## src/rtl/mips_pkg.sv

```systemverilog
// Shared encodings for the multi-cycle MIPS controller: opcodes, functs, ALU codes,
// select encodings, FSM states and the decoded control word.
package mips_pkg;

    localparam logic [5:0] OP_RTYPE = 6'h00;
    localparam logic [5:0] OP_J     = 6'h02;
    localparam logic [5:0] OP_JAL   = 6'h03;
    localparam logic [5:0] OP_BEQ   = 6'h04;
    localparam logic [5:0] OP_ADDI  = 6'h08;
    localparam logic [5:0] OP_SLTI  = 6'h0A;
    localparam logic [5:0] OP_LW    = 6'h23;
    localparam logic [5:0] OP_SW    = 6'h2B;

    localparam logic [5:0] FN_JR  = 6'h08;
    localparam logic [5:0] FN_ADD = 6'h20;
    localparam logic [5:0] FN_SUB = 6'h22;
    localparam logic [5:0] FN_AND = 6'h24;
    localparam logic [5:0] FN_OR  = 6'h25;
    localparam logic [5:0] FN_SLT = 6'h2A;

    localparam logic [2:0] ALU_AND = 3'b000;
    localparam logic [2:0] ALU_OR  = 3'b001;
    localparam logic [2:0] ALU_ADD = 3'b010;
    localparam logic [2:0] ALU_SUB = 3'b110;
    localparam logic [2:0] ALU_SLT = 3'b111;

    localparam logic [1:0] REGDST_RT  = 2'b00;
    localparam logic [1:0] REGDST_RD  = 2'b01;
    localparam logic [1:0] REGDST_R31 = 2'b10;

    localparam logic [1:0] J_SEQ  = 2'b00;
    localparam logic [1:0] J_JUMP = 2'b01;
    localparam logic [1:0] J_REG  = 2'b10;

    typedef enum logic [2:0] {
        StFetch, StDecode, StExec, StMem, StWb, StHalt
    } state_t;

    typedef enum logic [3:0] {
        KindIllegal, KindJ, KindJal, KindJr, KindRtype, KindBeq, KindImm, KindLw, KindSw
    } kind_t;

    typedef struct packed {
        kind_t      kind;
        logic [1:0] reg_dst;
        logic       write_dst;
        logic       mem_to_reg;
        logic       alu_src;
        logic [2:0] alu_ctrl;
        logic [1:0] j_sel;
    } ctrl_t;

    localparam int unsigned CTRL_W = $bits(ctrl_t);

endpackage

```

## src/rtl/mips_decoder.sv

```systemverilog
// Combinational opcode/funct decode into the controller's instruction class and
// datapath select word; unknown encodings come out as KindIllegal.
module mips_decoder
    import mips_pkg::*;
(
    input  logic [5:0]        opcode,
    input  logic [5:0]        funct,
    output logic [CTRL_W-1:0] ctrl
);

    ctrl_t c;

    always_comb begin
        c      = '0;
        c.kind = KindIllegal;
        case (opcode)
            OP_RTYPE: begin
                c.reg_dst = REGDST_RD;
                case (funct)
                    FN_ADD: begin c.kind = KindRtype; c.alu_ctrl = ALU_ADD; end
                    FN_SUB: begin c.kind = KindRtype; c.alu_ctrl = ALU_SUB; end
                    FN_AND: begin c.kind = KindRtype; c.alu_ctrl = ALU_AND; end
                    FN_OR:  begin c.kind = KindRtype; c.alu_ctrl = ALU_OR;  end
                    FN_SLT: begin c.kind = KindRtype; c.alu_ctrl = ALU_SLT; end
                    FN_JR:  begin c.kind = KindJr;    c.j_sel    = J_REG;   end
                    default: c.kind = KindIllegal;
                endcase
            end
            OP_J: begin
                c.kind  = KindJ;
                c.j_sel = J_JUMP;
            end
            OP_JAL: begin
                c.kind      = KindJal;
                c.reg_dst   = REGDST_R31;
                c.write_dst = 1'b1;
                c.j_sel     = J_JUMP;
            end
            OP_BEQ: begin
                c.kind     = KindBeq;
                c.alu_ctrl = ALU_SUB;
            end
            OP_ADDI: begin
                c.kind     = KindImm;
                c.alu_src  = 1'b1;
                c.alu_ctrl = ALU_ADD;
            end
            OP_SLTI: begin
                c.kind     = KindImm;
                c.alu_src  = 1'b1;
                c.alu_ctrl = ALU_SLT;
            end
            OP_LW: begin
                c.kind       = KindLw;
                c.alu_src    = 1'b1;
                c.alu_ctrl   = ALU_ADD;
                c.mem_to_reg = 1'b1;
            end
            OP_SW: begin
                c.kind     = KindSw;
                c.alu_src  = 1'b1;
                c.alu_ctrl = ALU_ADD;
            end
            default: c.kind = KindIllegal;
        endcase
        ctrl = c;
    end

endmodule

```

## src/rtl/mips_mc_controller.sv

```systemverilog
// Multi-cycle MIPS sequencer: FSM, memory handshakes with timeout, registered control outputs.
// Outputs are registered from next-state; only the sw commit strobe follows dmem_ack directly.
module mips_mc_controller
    import mips_pkg::*;
#(
    parameter int unsigned TIMEOUT = 16
) (
    input  logic       clk,
    input  logic       rst,
    input  logic [5:0] opcode,
    input  logic [5:0] funct,
    input  logic       zero,
    input  logic       imem_ack,
    input  logic       dmem_ack,
    output logic       imem_req,
    output logic       dmem_rd,
    output logic       dmem_wr,
    output logic       pc_en,
    output logic       reg_write,
    output logic [1:0] reg_dst,
    output logic       write_dst,
    output logic       mem_to_reg,
    output logic       alu_src,
    output logic [2:0] alu_ctrl,
    output logic       pc_src,
    output logic [1:0] J,
    output logic       halted,
    output logic       bus_err
);

    localparam logic [7:0] CNT_LAST = 8'(TIMEOUT - 1);

    state_t      state_q, state_d;
    logic [7:0]  cnt_q, cnt_d;
    logic [11:0] ir_q;
    logic        timeout;
    logic        fetch_accept;
    logic [5:0]  dec_op, dec_fn;
    logic [CTRL_W-1:0] ctrl_bits;
    ctrl_t       ctrl;

    logic imem_req_d, dmem_rd_d, dmem_wr_d, pc_en_d, pc_en_q, reg_write_d;

    assign fetch_accept = (state_q == StFetch) && imem_req && imem_ack;
    // The word being accepted is decoded straight from the bus so DECODE outputs are ready on entry.
    assign dec_op = fetch_accept ? opcode : ir_q[11:6];
    assign dec_fn = fetch_accept ? funct  : ir_q[5:0];

    mips_decoder u_decoder (
        .opcode (dec_op),
        .funct  (dec_fn),
        .ctrl   (ctrl_bits)
    );

    assign ctrl = ctrl_t'(ctrl_bits);

    always_comb begin
        state_d = state_q;
        cnt_d   = cnt_q;
        timeout = 1'b0;
        case (state_q)
            StFetch: begin
                if (imem_req) begin
                    if (imem_ack) begin
                        state_d = StDecode;
                    end else if (cnt_q == CNT_LAST) begin
                        state_d = StHalt;
                        timeout = 1'b1;
                    end else begin
                        cnt_d = cnt_q + 8'd1;
                    end
                end
            end
            StDecode: begin
                case (ctrl.kind)
                    KindIllegal:  state_d = StHalt;
                    KindJ, KindJal: state_d = StFetch;
                    default:      state_d = StExec;
                endcase
            end
            StExec: begin
                case (ctrl.kind)
                    KindRtype, KindImm: state_d = StWb;
                    KindJr, KindBeq:    state_d = StFetch;
                    KindLw, KindSw:     state_d = StMem;
                    default:            state_d = StHalt;
                endcase
            end
            StMem: begin
                if (dmem_ack) begin
                    state_d = (ctrl.kind == KindSw) ? StFetch : StWb;
                end else if (cnt_q == CNT_LAST) begin
                    state_d = StHalt;
                    timeout = 1'b1;
                end else begin
                    cnt_d = cnt_q + 8'd1;
                end
            end
            StWb:    state_d = StFetch;
            default: state_d = StHalt;
        endcase
        if ((state_d == StFetch || state_d == StMem) && state_d != state_q) begin
            cnt_d = '0;
        end
    end

    always_comb begin
        imem_req_d  = (state_d == StFetch);
        dmem_rd_d   = (state_d == StMem) && (ctrl.kind == KindLw);
        dmem_wr_d   = (state_d == StMem) && (ctrl.kind == KindSw);
        pc_en_d     = ((state_d == StDecode) && (ctrl.kind == KindJ || ctrl.kind == KindJal)) ||
                      ((state_d == StExec) && (ctrl.kind == KindBeq || ctrl.kind == KindJr)) ||
                      (state_d == StWb);
        reg_write_d = ((state_d == StDecode) && (ctrl.kind == KindJal)) || (state_d == StWb);
    end

    assign pc_en = pc_en_q || ((state_q == StMem) && (ctrl.kind == KindSw) && dmem_ack);

    always_ff @(posedge clk or negedge rst) begin
        if (!rst) begin
            state_q    <= StFetch;
            cnt_q      <= '0;
            ir_q       <= '0;
            imem_req   <= 1'b0;
            dmem_rd    <= 1'b0;
            dmem_wr    <= 1'b0;
            pc_en_q    <= 1'b0;
            reg_write  <= 1'b0;
            reg_dst    <= '0;
            write_dst  <= 1'b0;
            mem_to_reg <= 1'b0;
            alu_src    <= 1'b0;
            alu_ctrl   <= '0;
            pc_src     <= 1'b0;
            J          <= '0;
            halted     <= 1'b0;
            bus_err    <= 1'b0;
        end else begin
            state_q   <= state_d;
            cnt_q     <= cnt_d;
            imem_req  <= imem_req_d;
            dmem_rd   <= dmem_rd_d;
            dmem_wr   <= dmem_wr_d;
            pc_en_q   <= pc_en_d;
            reg_write <= reg_write_d;
            halted    <= halted || (state_d == StHalt);
            bus_err   <= bus_err || timeout;
            if (fetch_accept) begin
                ir_q       <= {opcode, funct};
                reg_dst    <= ctrl.reg_dst;
                write_dst  <= ctrl.write_dst;
                mem_to_reg <= ctrl.mem_to_reg;
                alu_src    <= ctrl.alu_src;
                alu_ctrl   <= ctrl.alu_ctrl;
                J          <= ctrl.j_sel;
                pc_src     <= 1'b0;
            end
            // zero reflects the sub issued during DECODE.
            if (state_q == StDecode && state_d == StExec && ctrl.kind == KindBeq) begin
                pc_src <= zero;
            end
        end
    end

endmodule

```

## config.mk

```make
export PLATFORM = ihp-sg13g2
export DESIGN_NAME = mips_mc_controller
export DESIGN_NICKNAME = d
export VERILOG_FILES = /design/src/rtl/mips_pkg.sv /design/src/rtl/mips_decoder.sv /design/src/rtl/mips_mc_controller.sv
export SDC_FILE = /design/constraint.sdc
export NUM_CORES = 1
export LEC_CHECK = 0
export ABC_AREA = 1
export BUFFER_PORTS_ARGS = -buffer_cell sg13g2_buf_2
export CELL_PAD_IN_SITES_DETAIL_PLACEMENT = 0
export CELL_PAD_IN_SITES_GLOBAL_PLACEMENT = 2
export CORE_ASPECT_RATIO = 0.75
export CORE_MARGIN = 20
export CORE_UTILIZATION = 28
export DETAILED_ROUTE_END_ITERATION = 7
export PLACE_DENSITY_LB_ADDON = 0.1
export SETUP_SLACK_MARGIN = 0.4
export SLEW_MARGIN = 40
export SYNTH_ARGS = -nofsm -noshare
export SYNTH_HDL_FRONTEND = slang
export SYNTH_SLANG_ARGS = --single-unit
export TNS_END_PERCENT = 20
```

## constraint.sdc

```tcl
create_clock -name clk -period 2.36 [get_ports clk]
set_input_delay 0.472 -clock clk [delete_from_list [all_inputs] [get_ports clk]]
set_output_delay 0.472 -clock clk [all_outputs]
set_load 0.02 [all_outputs]
```

### Yosys cells after proc, flatten, opt, wreduce, memory -nomap -nowiden

Cells that the tools add are included.
Widths: inputs -> output; s select.

| storage, ports and cells | value |
|---|---|
| flip-flop bits (word level) | 41 |
| logic and storage cells | 123 |

| operators by class | value |
|---|---|
| multiplexer cells | 33 |
| add/subtract/negate cells | 1 |
| eq/ne operators | 35 |
| reduce and logical (&&, ||, !) cells | 37 |

Operator list:

| cell | number |
|---|---|
| $eq 6x6->1 const B | 7 |
| $mux 8 | 5 |
| $pmux 4 s7 | 1 |
| $pmux 3 s4 | 2 |
| $eq 6x4->1 const B | 3 |
| $eq 4x3->1 const B | 4 |
| $pmux 8 s2 | 1 |
| $mux 3 | 5 |
| $pmux 3 s5 | 1 |
| $eq 3x2->1 const B | 4 |
| $eq 6x2->1 const B | 2 |
| $logic_and 1x1->1 | 12 |
| $mux 6 | 2 |
| $pmux 3 s2 | 2 |
| $reduce_or 2->1 | 6 |
| $eq 3x3->1 const B | 3 |
| $logic_or 1x1->1 | 9 |
| $mux 1 | 9 |
| $pmux 3 s3 | 1 |
| $add 8x1->8 const B | 1 |
| $eq 4x2->1 const B | 2 |
| $eq 8x4->1 const B | 1 |
| $pmux 2 s2 | 2 |
| $eq 3x1->1 const B | 2 |
| other kinds (17) | 19 |

### Depth between registers and ports, before layout

Gate-level depths: netlist of run 1.

| logic depth | value |
|---|---|
| word-level depth | 17 |
| mapped depth | 23 |
| depth with buffers taken out | 22 |

### Cells and area by module

A second synthesis of run 1 with hierarchy kept.

| second synthesis, totals | value |
|---|---|
| cells, all modules | 283 |
| area total of the unflattened synthesis | 4254.8 um2 |

Modules (own cells, without submodules):

| module | times used | area each (um2) | cells each |
|---|---|---|---|
| mips_mc_controller | 1 | 3801.2 | 228 |
| mips_decoder | 1 | 453.6 | 55 |

### Least setup slack after synthesis of run 1

No wires, ideal clock.

| timing | value |
|---|---|
| kind | input-to-reg |
| start | in imem_ack |
| end | reg cnt_q[0] |
| path buffers | 2 |
| data arrival time | 1920 ps |
| stages | 19 |
| setup slack | 321 ps |
| required time | 2240 ps |
| library setup time | 119 ps |
| path through | nand4_1 > buf_4 > buf_8 > o21ai_1 > nor2b_2 > nand2_2 > nand2_1 > nor2_1 > nor2b_1 > nor2b_2 > nand2_2 > nor2_2 > nand2_2 > nand2_2 > nand2_2 > nand2_2 > nand2_2 > nand2_1 > nand2_1 |

| between the ends | value |
|---|---|
| cells in the longest elaborated chain, start to end | 15 |
| elaborated cells between the ends (all ways) | 52 |
| those cells by class | eq/ne (26); mux (12); reduce/logical (14) |

RTL lines:

| what | RTL line | text |
|---|---|---|
| start, declared | mips_mc_controller.sv:13 | `input logic imem_ack,` |
| $logic_and 1x1->1 | mips_mc_controller.sv:44 | `assign fetch_accept = (state_q == StFetch) && imem_req && imem_ack;` |
| $mux 6 | mips_mc_controller.sv:47 | `assign dec_fn = fetch_accept ? funct : ir_q[5:0];` |
| $eq 6x6->1 | mips_decoder.sv:19 | `case (funct)` |
| $reduce_or 5->1 (no line) | - |  |
| $pmux 3 s2 | mips_decoder.sv:19 |  |
| $pmux 4 s7 | mips_decoder.sv:16 | `case (opcode)` |
| $eq 4x4->1, or another cell as far along | mips_mc_controller.sv:82 | `case (ctrl.kind)` |
| $reduce_or 2->1 (on tied branches) | mips_mc_controller.sv:82, mips_mc_controller.sv:75 |  |
| $pmux 3 s3 / $pmux 3 s2 (equally long branches) | mips_mc_controller.sv:82, mips_mc_controller.sv:75 |  |
| $pmux 3 s5 * | mips_mc_controller.sv:61 | `case (state_q)` |
| net state_d[0] | mips_mc_controller.sv:33 | `state_t state_q, state_d;` |
| $eq 3x2->1 / $logic_not 3->1 (equally long branches) | mips_mc_controller.sv:102 | `if ((state_d == StFetch \|\| state_d == StMem) && state_d != state_q) begin` |
| $logic_or 1x1->1 | mips_mc_controller.sv:102 |  |
| $logic_and 1x1->1 * | mips_mc_controller.sv:102 |  |
| $ne 3x2->1 (no line), or another cell as far along | - |  |
| $reduce_and 4->1 (no line) | - |  |
| end signal, assigned | mips_mc_controller.sv:140 | `cnt_q <= cnt_d;` |
| end, declared | mips_mc_controller.sv:34 | `logic [7:0] cnt_q, cnt_d;` |

Mark *: on every way through the listed nets, which the timed path passes. The rest lies on a longest branch.
A chain may end at the register's enable or synchronous reset.

### Worst setup path after layout of run 1

| timing | value |
|---|---|
| start | in imem_ack |
| end | reg cnt_q[3] |

| between the ends | value |
|---|---|
| cells in the longest elaborated chain, start to end | 15 |
| elaborated cells between the ends (all ways) | 52 |
| those cells by class | eq/ne (26); mux (12); reduce/logical (14) |

RTL lines:

| what | RTL line |
|---|---|
| $logic_and 1x1->1 | mips_mc_controller.sv:44 |
| $mux 6 | mips_mc_controller.sv:47 |
| $eq 6x6->1 | mips_decoder.sv:19 |
| $reduce_or 5->1 (no line) | - |
| $pmux 3 s2 | mips_decoder.sv:19 |
| $pmux 4 s7 | mips_decoder.sv:16 |
| $eq 4x4->1, or another cell as far along | mips_mc_controller.sv:82, mips_mc_controller.sv:91 |
| $reduce_or 2->1, or another cell as far along | mips_mc_controller.sv:82 |
| $pmux 3 s3, or another cell as far along | mips_mc_controller.sv:82 |
| $pmux 3 s5 | mips_mc_controller.sv:61 |
| $eq 3x2->1 / $logic_not 3->1 (equally long branches) | mips_mc_controller.sv:102 |
| $logic_or 1x1->1 | mips_mc_controller.sv:102 |
| $logic_and 1x1->1 | mips_mc_controller.sv:102 |
| $ne 3x2->1 (no line), or another cell as far along | - |
| $reduce_and 4->1 (no line) | - |

Several ways; a longest one is shown, not always the timed one.

==> results of run 1 <==
## metrics by stage
| step | utilization, % | std cells | area (um^2) |
|---|---|---|---|
| final | 38.5 | 427 | 5520 |
| after global routing | 38.5 | 427 | 5520 |
| after CTS | 37.0 | 413 | 5310 |
| after floorplan | - | 300 | 4180 |
| after detailed placement | 34.0 | 388 | 4880 |
| after global placement | 34.0 | 388 | 4880 |
## cell type report
| cell class | count | area [um^2] |
|---|---|---|
| Inverter | 36 | 205 |
| Timing Repair Buffer | 126 | 1100 |
| Fill cell | 975 | 8830 |
| Sequential cell | 40 | 1970 |
| Clock buffer | 9 | 212 |
| Multi-Input combinational cell | 216 | 2040 |
## what timing repair did
action	CTS	global route
setup buffers	16	14
endpoints found under the setup margin	9	14
resized for setup	19	25
pin swaps	9	14
## routing by layer
metal | vias to the layer above | share of wire [%] | GRT usage, % | routed length, um
Metal1 | 1262 | - | - | -
Metal2 | 1014 | 44 | 9.93 | 4270
Metal3 | 18 | 55 | 10.3 | 5350
Metal4 | 0 | 0.59 | 0 | 57
Metal5 | - | 0 | 0 | 0
## cell families after synthesis
kind of cell,after synthesis
compound gates,24
xor+xnor,6
simple gates,185
mux,1
buf+inv,44
flops,40
## where the power goes
part	total [uW]	internal, uW	switching [uW]
Clock	459	279	179
Combinational	1640	714	926
Sequential	1330	1250	80.2
Total	3430	2240	1180
## how the worst max path moves through the flow
| stage | start | endpoint | depth (start not counted) |
|---|---|---|---|
| floorplan | imem_ack | cnt_q[0]$_DFFE_PN0P_ | 20 |
| global placement | imem_ack | cnt_q[5]$_DFFE_PN0P_ | 20 |
| detailed placement | imem_ack | cnt_q[1]$_DFFE_PN0P_ | 20 |
| CTS | imem_ack | pc_en | 12 |
| global route | imem_ack | cnt_q[1]$_DFFE_PN0P_ | 21 |
| finish | imem_ack | cnt_q[3]$_DFFE_PN0P_ | 23 |
## cells in the final DEF (no fill, tap or decap), types with 7 or more instances in the layout
master    instances
nand2_2          26
nor2_2           16
buf_1            71
a21oi_1           9
inv_1            33
o21ai_1          10
nand2_1          60
dfrbpq_1         37
nand4_1          22
nor2_1           19
buf_8            11
nand3_1          14
nor3_1            7
buf_2            48
## critical path, cell delays in order
cell	delay, ns
buf_16	0.05
nand4_1	0.15
buf_2	0.16
nand2_1	0.06
nand2_2	0.08
buf_2	0.09
nand2_1	0.04
nor2b_2	0.03
nand2_2	0.06
inv_2	0.05
buf_8	0.07
buf_1	0.07
nor2_2	0.07
nand3_1	0.13
buf_1	0.11
nand3_1	0.05
nand3_1	0.10
nand2_2	0.08
nand2_2	0.05
nand2_2	0.04
buf_4	0.10
nand2_1	0.05
nand2_1	0.04
==> flow_summary.yaml, run 1 <==
run_status:
  status: "finished clean"
timing:
  fin_worst_skew_ns: 0.00299
  drv_slew: 0
  setup_ws_ns: 0.232
  drv_fanout: 0
  min_period_over_period_pct: 90.2
  rsz0062_at_grt: "true"
  slew_headroom_pct: 88.6
  hold_violations: 0
  finalHoldWorstSlack_ns: 0.287
  max_freq_ghz: 0.470
  finalSetupViolCount: 0
  final.setup.tns_ns: 0
  fin_crit_ns: 2.13
  max_slew.worst_pin.slew_ns: 0.287
synth:
  synthMuxAreaShare_pct: 0.436
  synth_nets: 317
  synth_cell_types: 29
  synth_area_leaders: "dfrbpq_1 47%, nand2_1 13%, nand4_1 5.7%"
  ys_warn_count: 1
  synth-seq-area-share_pct: 47.0
  synth-seq-cells: 40
  synth-compound-area-share_pct: 5.66
  synth_comb_area_leader: "simple AND/OR/NAND/NOR gates"
  synth_xor_xnor_area_share_pct: 2.09
  syn_inst: 300
  synth_top_flop_cell: "dfrbpq_1"
  post-synth-top-count-cell: "nand2_1"
  synth_area_leader_cell: "dfrbpq_1"
  yosys.area.top_type_share_pct: 47.0
  synth_common_cells: "74 x nand2_1, 40 x dfrbpq_1, 34 x inv_1"
  synthSimpleGateAreaFrac_pct: 38.0
  netlist_area_um2: 4170
  synth_area_per_cell_um2: 13.9
clocking:
  hold_buffers: 0
  cts_root_buf: "buf_8"
  cts_max_level: 3
  path_clk_slew_ns: 0.03
  clk_latency_ns: 0.18
  clockBufferDepth: 2
  clock-sinks: 40
  cts_buffers: 9
  cts_tree: "done"
setup_path:
  rr_worst_depth: 23
  r2r_slack_ns: 0.28
  critPathArrivalTime_ns: 2.18
  cp.required_ns: 2.42
  crit_type: "in2reg"
  timing.rr.end: "cnt_q[3]$_DFFE_PN0P_"
  crit_fanout: 8
  reg2reg_from: "state_q[0]$_DFF_PN0_"
  crit_path_end_kind: "flop"
  start_kind: "primary input"
pwr:
  ir_worst_vdd_uv: 5950
  powerDensity_nw_per_um2: 621
  p_leak_uw: 0.571
  totalPowerFinal_uw: 3430
global_route:
  grtUsageTotal_pct: 5.10
  grt_pass1_wl_um: 15100
  grt_max_degree: 9
  grt_pass1_vias: 2572
  antenna_found_initial: 0
  overflow: 0
floorplanning:
  nWellTaps: 0
  dieArea_um2: 26300
  initial_utilization_pct: 29.0
  ios: 35
  die_y_um: 146
  rows: 27
  fp.dieW_um: 181
  core_um2: 14400
drt:
  drtPass1Iterations: 4
  ant_nets: 0
  viasPerCell: 5.37
  via_count: 2294
  drc: 0
  wl_per_cell_um: 22.7
  drtIter0Drc: 77
  totalWireLength_um: 9680
worst_hold_path:
  min_path_cells: 2
  hp-start: "alu_ctrl[0]$_DFFE_PN0P_"
  hold_path.class: "reg2reg"
  hold_end: "alu_ctrl[0]$_DFFE_PN0P_"
layout:
  largest_register_ffs: 12
  top_regs: "ir_q x12, cnt_q x8"
  drive_gt1_share_pct: 28.1
  antenna_cells: 0
  top_register: "ir_q"
  area_growth_syn_to_layout_pct: 32.5
  nets: 446
place:
  io_buffers: 34
  place_hpwl_um: 7720
  gp_congestion: 0.508
  pre_cts_ws_ns: 0.0231
flow_run:
  drv_cap: 0
Power figures use the tool's default switching activity.
==> run 2: changes to the inputs <==
--- a/config.mk
+++ b/config.mk
@@ -14,7 +14,6 @@
 export CORE_UTILIZATION = 28
 export DETAILED_ROUTE_END_ITERATION = 7
 export PLACE_DENSITY_LB_ADDON = 0.1
-export SETUP_SLACK_MARGIN = 0.4
 export SLEW_MARGIN = 40
 export SYNTH_ARGS = -nofsm -noshare
 export SYNTH_HDL_FRONTEND = slang
==> flow_summary.yaml, run 2 (same netlist as run 1, synthesis figures left out) <==
run_status:
  status: "finished clean"
drt:
  ant_nets: 0
  via_count: 2189
  drc: 0
  drtPass1Iterations: 4
  viasPerCell: 5.56
  drtIter0Drc: 67
  totalWireLength_um: 9340
  wl_per_cell_um: 23.7
timing:
  drv_slew: 0
  fin_worst_skew_ns: 0.00361
  slew_headroom_pct: 86.6
  finalSetupViolCount: 0
  hold_violations: 0
  max_slew.worst_pin.slew_ns: 0.337
  min_period_over_period_pct: 94.0
  max_freq_ghz: 0.451
  drv_fanout: 0
  fin_crit_ns: 2.22
worst_hold_path:
  hold_end: "bus_err$_DFF_PN0_"
  hp-start: "bus_err$_DFF_PN0_"
  hold_path.class: "reg2reg"
  min_path_cells: 1
layout:
  fin_area_um2: 5120
  area_growth_syn_to_layout_pct: 22.8
  layout_commonest_cell: "nand2_1"
  largest_register_ffs: 12
  final_cells: 394
  drive_gt1_share_pct: 21.1
  top_register: "ir_q"
  top_regs: "ir_q x12, cnt_q x8"
  nets: 413
  layout_common_cells: "71 x nand2_1, 50 x buf_1, 39 x buf_2"
  antenna_cells: 0
place:
  post-place-cells: 376
  place_area_um2: 4780
  place_hpwl_um: 7560
  io_buffers: 34
  gp_congestion: 0.510
floorplanning:
  core_um2: 14400
  initial_utilization_pct: 29.0
  fp.dieW_um: 181
  rows: 27
  ios: 35
  die_y_um: 146
  dieArea_um2: 26300
  nWellTaps: 0
global_route:
  antenna_found_initial: 0
  grt_pass1_vias: 2390
  grtUsageTotal_pct: 4.96
  grt_max_degree: 9
  grt_pass1_wl_um: 14600
  overflow: 0
setup_path:
  path_delay_family: "simple AND/OR/NAND/NOR gates"
  crit_path_end_kind: "flop"
  crit_type: "in2reg"
  rr_worst_depth: 23
  worstPathCellList: "buf_2, nand4_1, buf_4, buf_1, nand2_1, nand2_2, nor2_2, nand3_1, buf_2, nor2_1, nor2_1, nor2b_1, nor2b_2, nand2_2, nor2_2, nand2_2, nand2_2, nand2_2, nand2_2, nand2_2, buf_8, nand2_2, nand2_1"
  r2r_slack_ns: 0.18
  start_kind: "primary input"
  worst-path-buf-inv: 5
  timing.rr.end: "cnt_q[3]$_DFFE_PN0P_"
  crit_fanout: 8
  critPathArrivalTime_ns: 2.27
  cp.required_ns: 2.42
  reg2reg_from: "state_q[2]$_DFF_PN0_"
  cp_slowest_cell: "nand4_1"
  critPathMaxStageDelay_ns: 0.15
  crit_top_cell: "nand2_2"
clocking:
  clock-sinks: 40
  clk_latency_ns: 0.17
  cts_tree: "done"
  cts_max_level: 3
  clockBufferDepth: 2
  cts_root_buf: "buf_8"
  path_clk_slew_ns: 0.03
  cts_buffers: 9
pwr:
  totalPowerFinal_uw: 3240
  p_switching_uw: 1120
  power_frac_seq_pct: 40.9
  ir_worst_vdd_uv: 10900
  internal-power_uw: 2120
  combPwrFrac_pct: 44.9
  swShare_pct: 34.5
  powerDensity_nw_per_um2: 633
  clockPowerShare_pct: 14.2
  p_leak_uw: 0.593
flow_run:
  drv_cap: 0
run 2: final cells by class:
class / count / area (um^2)
multi-input cells: 216 / 1950
fillers: 980 / 9240
clock buffers: 9 / 212
inverters: 36 / 200
repair buffers: 93 / 793
flip-flops and latches: 40 / 1960
run 2: timing repair:
item / CTS / global route
endpoints found under the setup margin: 0 / 9
setup buffers: 0 / 9
hold buffers: 0 / 0
resized for setup: 0 / 10
run 2: metrics by stage:
step                hold slack, ns  worst slack, ns  TNS [ns]  util (%)
floorplan                    0.284            0.321         0         -
global placement             0.274          -0.0687    -0.476      33.3
detailed placement           0.278          -0.0763    -0.555      33.3
CTS                          0.290            0.103         0      34.8
global route                 0.311          -0.0246    -0.130      35.6
finish                       0.283            0.141         0      35.6
run 2: power groups by stage:
stage	sequential, uW	clock [uW]	combinational [uW]
2_1_floorplan	1360	0	800
3_3_place_gp	1330	0	1390
3_5_place_dp	1330	0	1360
4_1_cts	1320	471	1370
5_1_grt	1340	497	1630
6_report	1320	460	1460
run 2: worst max path at each step:
stage | start | endpoint | slack [ns] | depth (start not counted)
floorplan | imem_ack | cnt_q[0]$_DFFE_PN0P_ | 0.32 | 19
global placement | imem_ack | cnt_q[1]$_DFFE_PN0P_ | -0.07 | 20
detailed placement | imem_ack | cnt_q[1]$_DFFE_PN0P_ | -0.08 | 20
CTS | imem_ack | cnt_q[3]$_DFFE_PN0P_ | 0.10 | 20
global route | imem_ack | cnt_q[5]$_DFFE_PN0P_ | -0.02 | 23
finish | imem_ack | cnt_q[3]$_DFFE_PN0P_ | 0.14 | 23
run 2: per-layer routing:
layer / share of wire [%] / GRT usage, % / wire [um] / up-vias
Metal5: 0 / 0 / 0 / -
Metal4: 0.33 / 0 / 31 / 0
Metal3: 55 / 9.81 / 5160 / 11
Metal2: 44 / 9.95 / 4140 / 981
Metal1: - / - / - / 1197
==> run 3: changes to the inputs <==
--- a/config.mk
+++ b/config.mk
@@ -13,7 +13,8 @@
 export CORE_MARGIN = 20
 export CORE_UTILIZATION = 28
 export DETAILED_ROUTE_END_ITERATION = 7
-export PLACE_DENSITY_LB_ADDON = 0.1
+export PLACE_DENSITY = 0.63
+export RECOVER_POWER = 100
 export SLEW_MARGIN = 40
 export SYNTH_ARGS = -nofsm -noshare
 export SYNTH_HDL_FRONTEND = slang
==> flow_summary.yaml, run 3 (same netlist as run 1, synthesis figures left out) <==
run_status:
  status: "finished clean"
clocking:
  clk_latency_ns: 0.17
  cts_root_buf: "buf_8"
  path_clk_slew_ns: 0.03
  cts_buffers: 9
  cts_max_level: 3
  clockBufferDepth: 2
  cts_tree: "done"
  clock-sinks: 40
setup_path:
  rr_worst_depth: 23
  endpoint: "pc_en"
  reg2reg_from: "state_q[2]$_DFF_PN0_"
  timing.rr.end: "cnt_q[3]$_DFFE_PN0P_"
  critPathArrivalTime_ns: 1.77
  crit_fanout: 8
  startpoint: "imem_ack"
  r2r_slack_ns: 0.18
  crit_path_end_kind: "output port"
  cp.required_ns: 1.89
  crit_type: "in2out"
  start_kind: "primary input"
place:
  post-place-cells: 387
  io_buffers: 34
  place_area_um2: 4900
  place_hpwl_um: 7570
  gp_congestion: 0.514
drt:
  routed-wl-metal3_um: 5470
  viasPerCell: 5.48
  via_count: 2225
  ant_nets: 0
  drc: 0
  drtPass1Iterations: 4
  drtIter0Drc: 30
  wl_metal2_um: 3850
  totalWireLength_um: 9330
  wl_per_cell_um: 23.0
  routed-wl-metal4_um: 7
layout:
  final_cells: 406
  layout_common_cells: "72 x buf_1, 68 x nand2_1, 37 x dfrbpq_1"
  top_register: "ir_q"
  nets: 425
  fin_area_um2: 5250
  largest_register_ffs: 12
  antenna_cells: 0
  layout_commonest_cell: "buf_1"
  area_growth_syn_to_layout_pct: 25.9
  fillers: 986
  multi_input_area_um2: 1980
  drive_gt1_share_pct: 20.7
  seqCellArea_um2: 1970
  top_regs: "ir_q x12, cnt_q x8"
timing:
  fin_worst_skew_ns: 0.00257
  max_slew.worst_pin.slew_ns: 0.438
  slew_headroom_pct: 82.5
  max_freq_ghz: 0.447
  final.setup.tns_ns: 0
  fin_crit_ns: 2.24
  drv_fanout: 0
  finalSetupViolCount: 0
  hold_violations: 0
  min_period_over_period_pct: 94.9
  drv_slew: 0
floorplanning:
  fp.dieW_um: 181
  initial_utilization_pct: 29.0
  nWellTaps: 0
  core_um2: 14400
  rows: 27
  ios: 35
  dieArea_um2: 26300
  die_y_um: 146
pwr:
  totalPowerFinal_uw: 3280
  p_leak_uw: 0.582
  ir_worst_vdd_uv: 11900
  powerDensity_nw_per_um2: 625
global_route:
  grt_pass1_wl_um: 14700
  grtUsageTotal_pct: 5.01
  overflow: 0
  antenna_found_initial: 0
  grt_pass1_vias: 2502
  grt_max_degree: 9
worst_hold_path:
  hold_path.class: "reg2reg"
flow_run:
  drv_cap: 0
[run 3: changes by cell type in the layout (fill, tap and decap cells not counted), moves of 3 or more]
cell     previous run  this run
buf_1              50        72
buf_2              39        27
nor2_1             26        22
nor2_2              9        13
nand2_1            71        68
nand2_2            15        18
[run 3: what timing repair did]
item	CTS	global route
setup endpoints to repair	0	9
hold buffers	0	0
resized for setup	0	25
setup buffers	0	10
[run 3: per-stage QoR]
stage | hold WS [ns] | utilization, % | setup slack (ns)
5_1_grt | 0.293 | 36.5 | -0.0179
3_5_place_dp | 0.276 | 34.1 | -0.111
2_1_floorplan | 0.284 | - | 0.321
6_report | 0.281 | 36.5 | 0.121
3_3_place_gp | 0.273 | 34.1 | -0.108
4_1_cts | 0.286 | 35.6 | 0.0496
[run 3: power by group]
part	switching, uW	internal [uW]
Combinational	887	610
Sequential	72.2	1250
Clock	180	280
Total	1140	2140
[run 3: final cells by class]
cell class	count	area share (%)
inverters	36	3.84
flip-flops and latches	40	37.5
multi-input cells	216	37.8
clock buffers	9	4.05
repair buffers	105	16.8
[run 3: how the worst min path moves through the flow]
stage,start,to,slack [ns],cells past startpoint
finish,halted$_DFF_PN0_,halted$_DFF_PN0_,0.28,1
floorplan,cnt_q[1]$_DFFE_PN0P_,cnt_q[1]$_DFFE_PN0P_,0.28,2
global route,alu_ctrl[0]$_DFFE_PN0P_,alu_ctrl[0]$_DFFE_PN0P_,0.29,2
global placement,halted$_DFF_PN0_,halted$_DFF_PN0_,0.27,1
detailed placement,halted$_DFF_PN0_,halted$_DFF_PN0_,0.28,1
CTS,halted$_DFF_PN0_,halted$_DFF_PN0_,0.29,1
[run 3: critical path, stage by stage]
cell and delay [ns]:
buf_2 0.06, nand4_1 0.14, buf_8 0.13, buf_1 0.07
o21ai_1 0.12, buf_2 0.13, nor2b_2 0.11, nand2_2 0.10
inv_2 0.05, buf_2 0.08, nand2_2 0.05, o21ai_1 0.11
buf_2 0.13
[run 3: per-layer routing]
layer	GRT usage, %	part of all wire (%)	vias to the layer above
Metal2	9.30	41	1002
Metal5	0	0	-
Metal4	0	0.075	0
Metal3	10.5	59	2
Metal1	-	-	1221
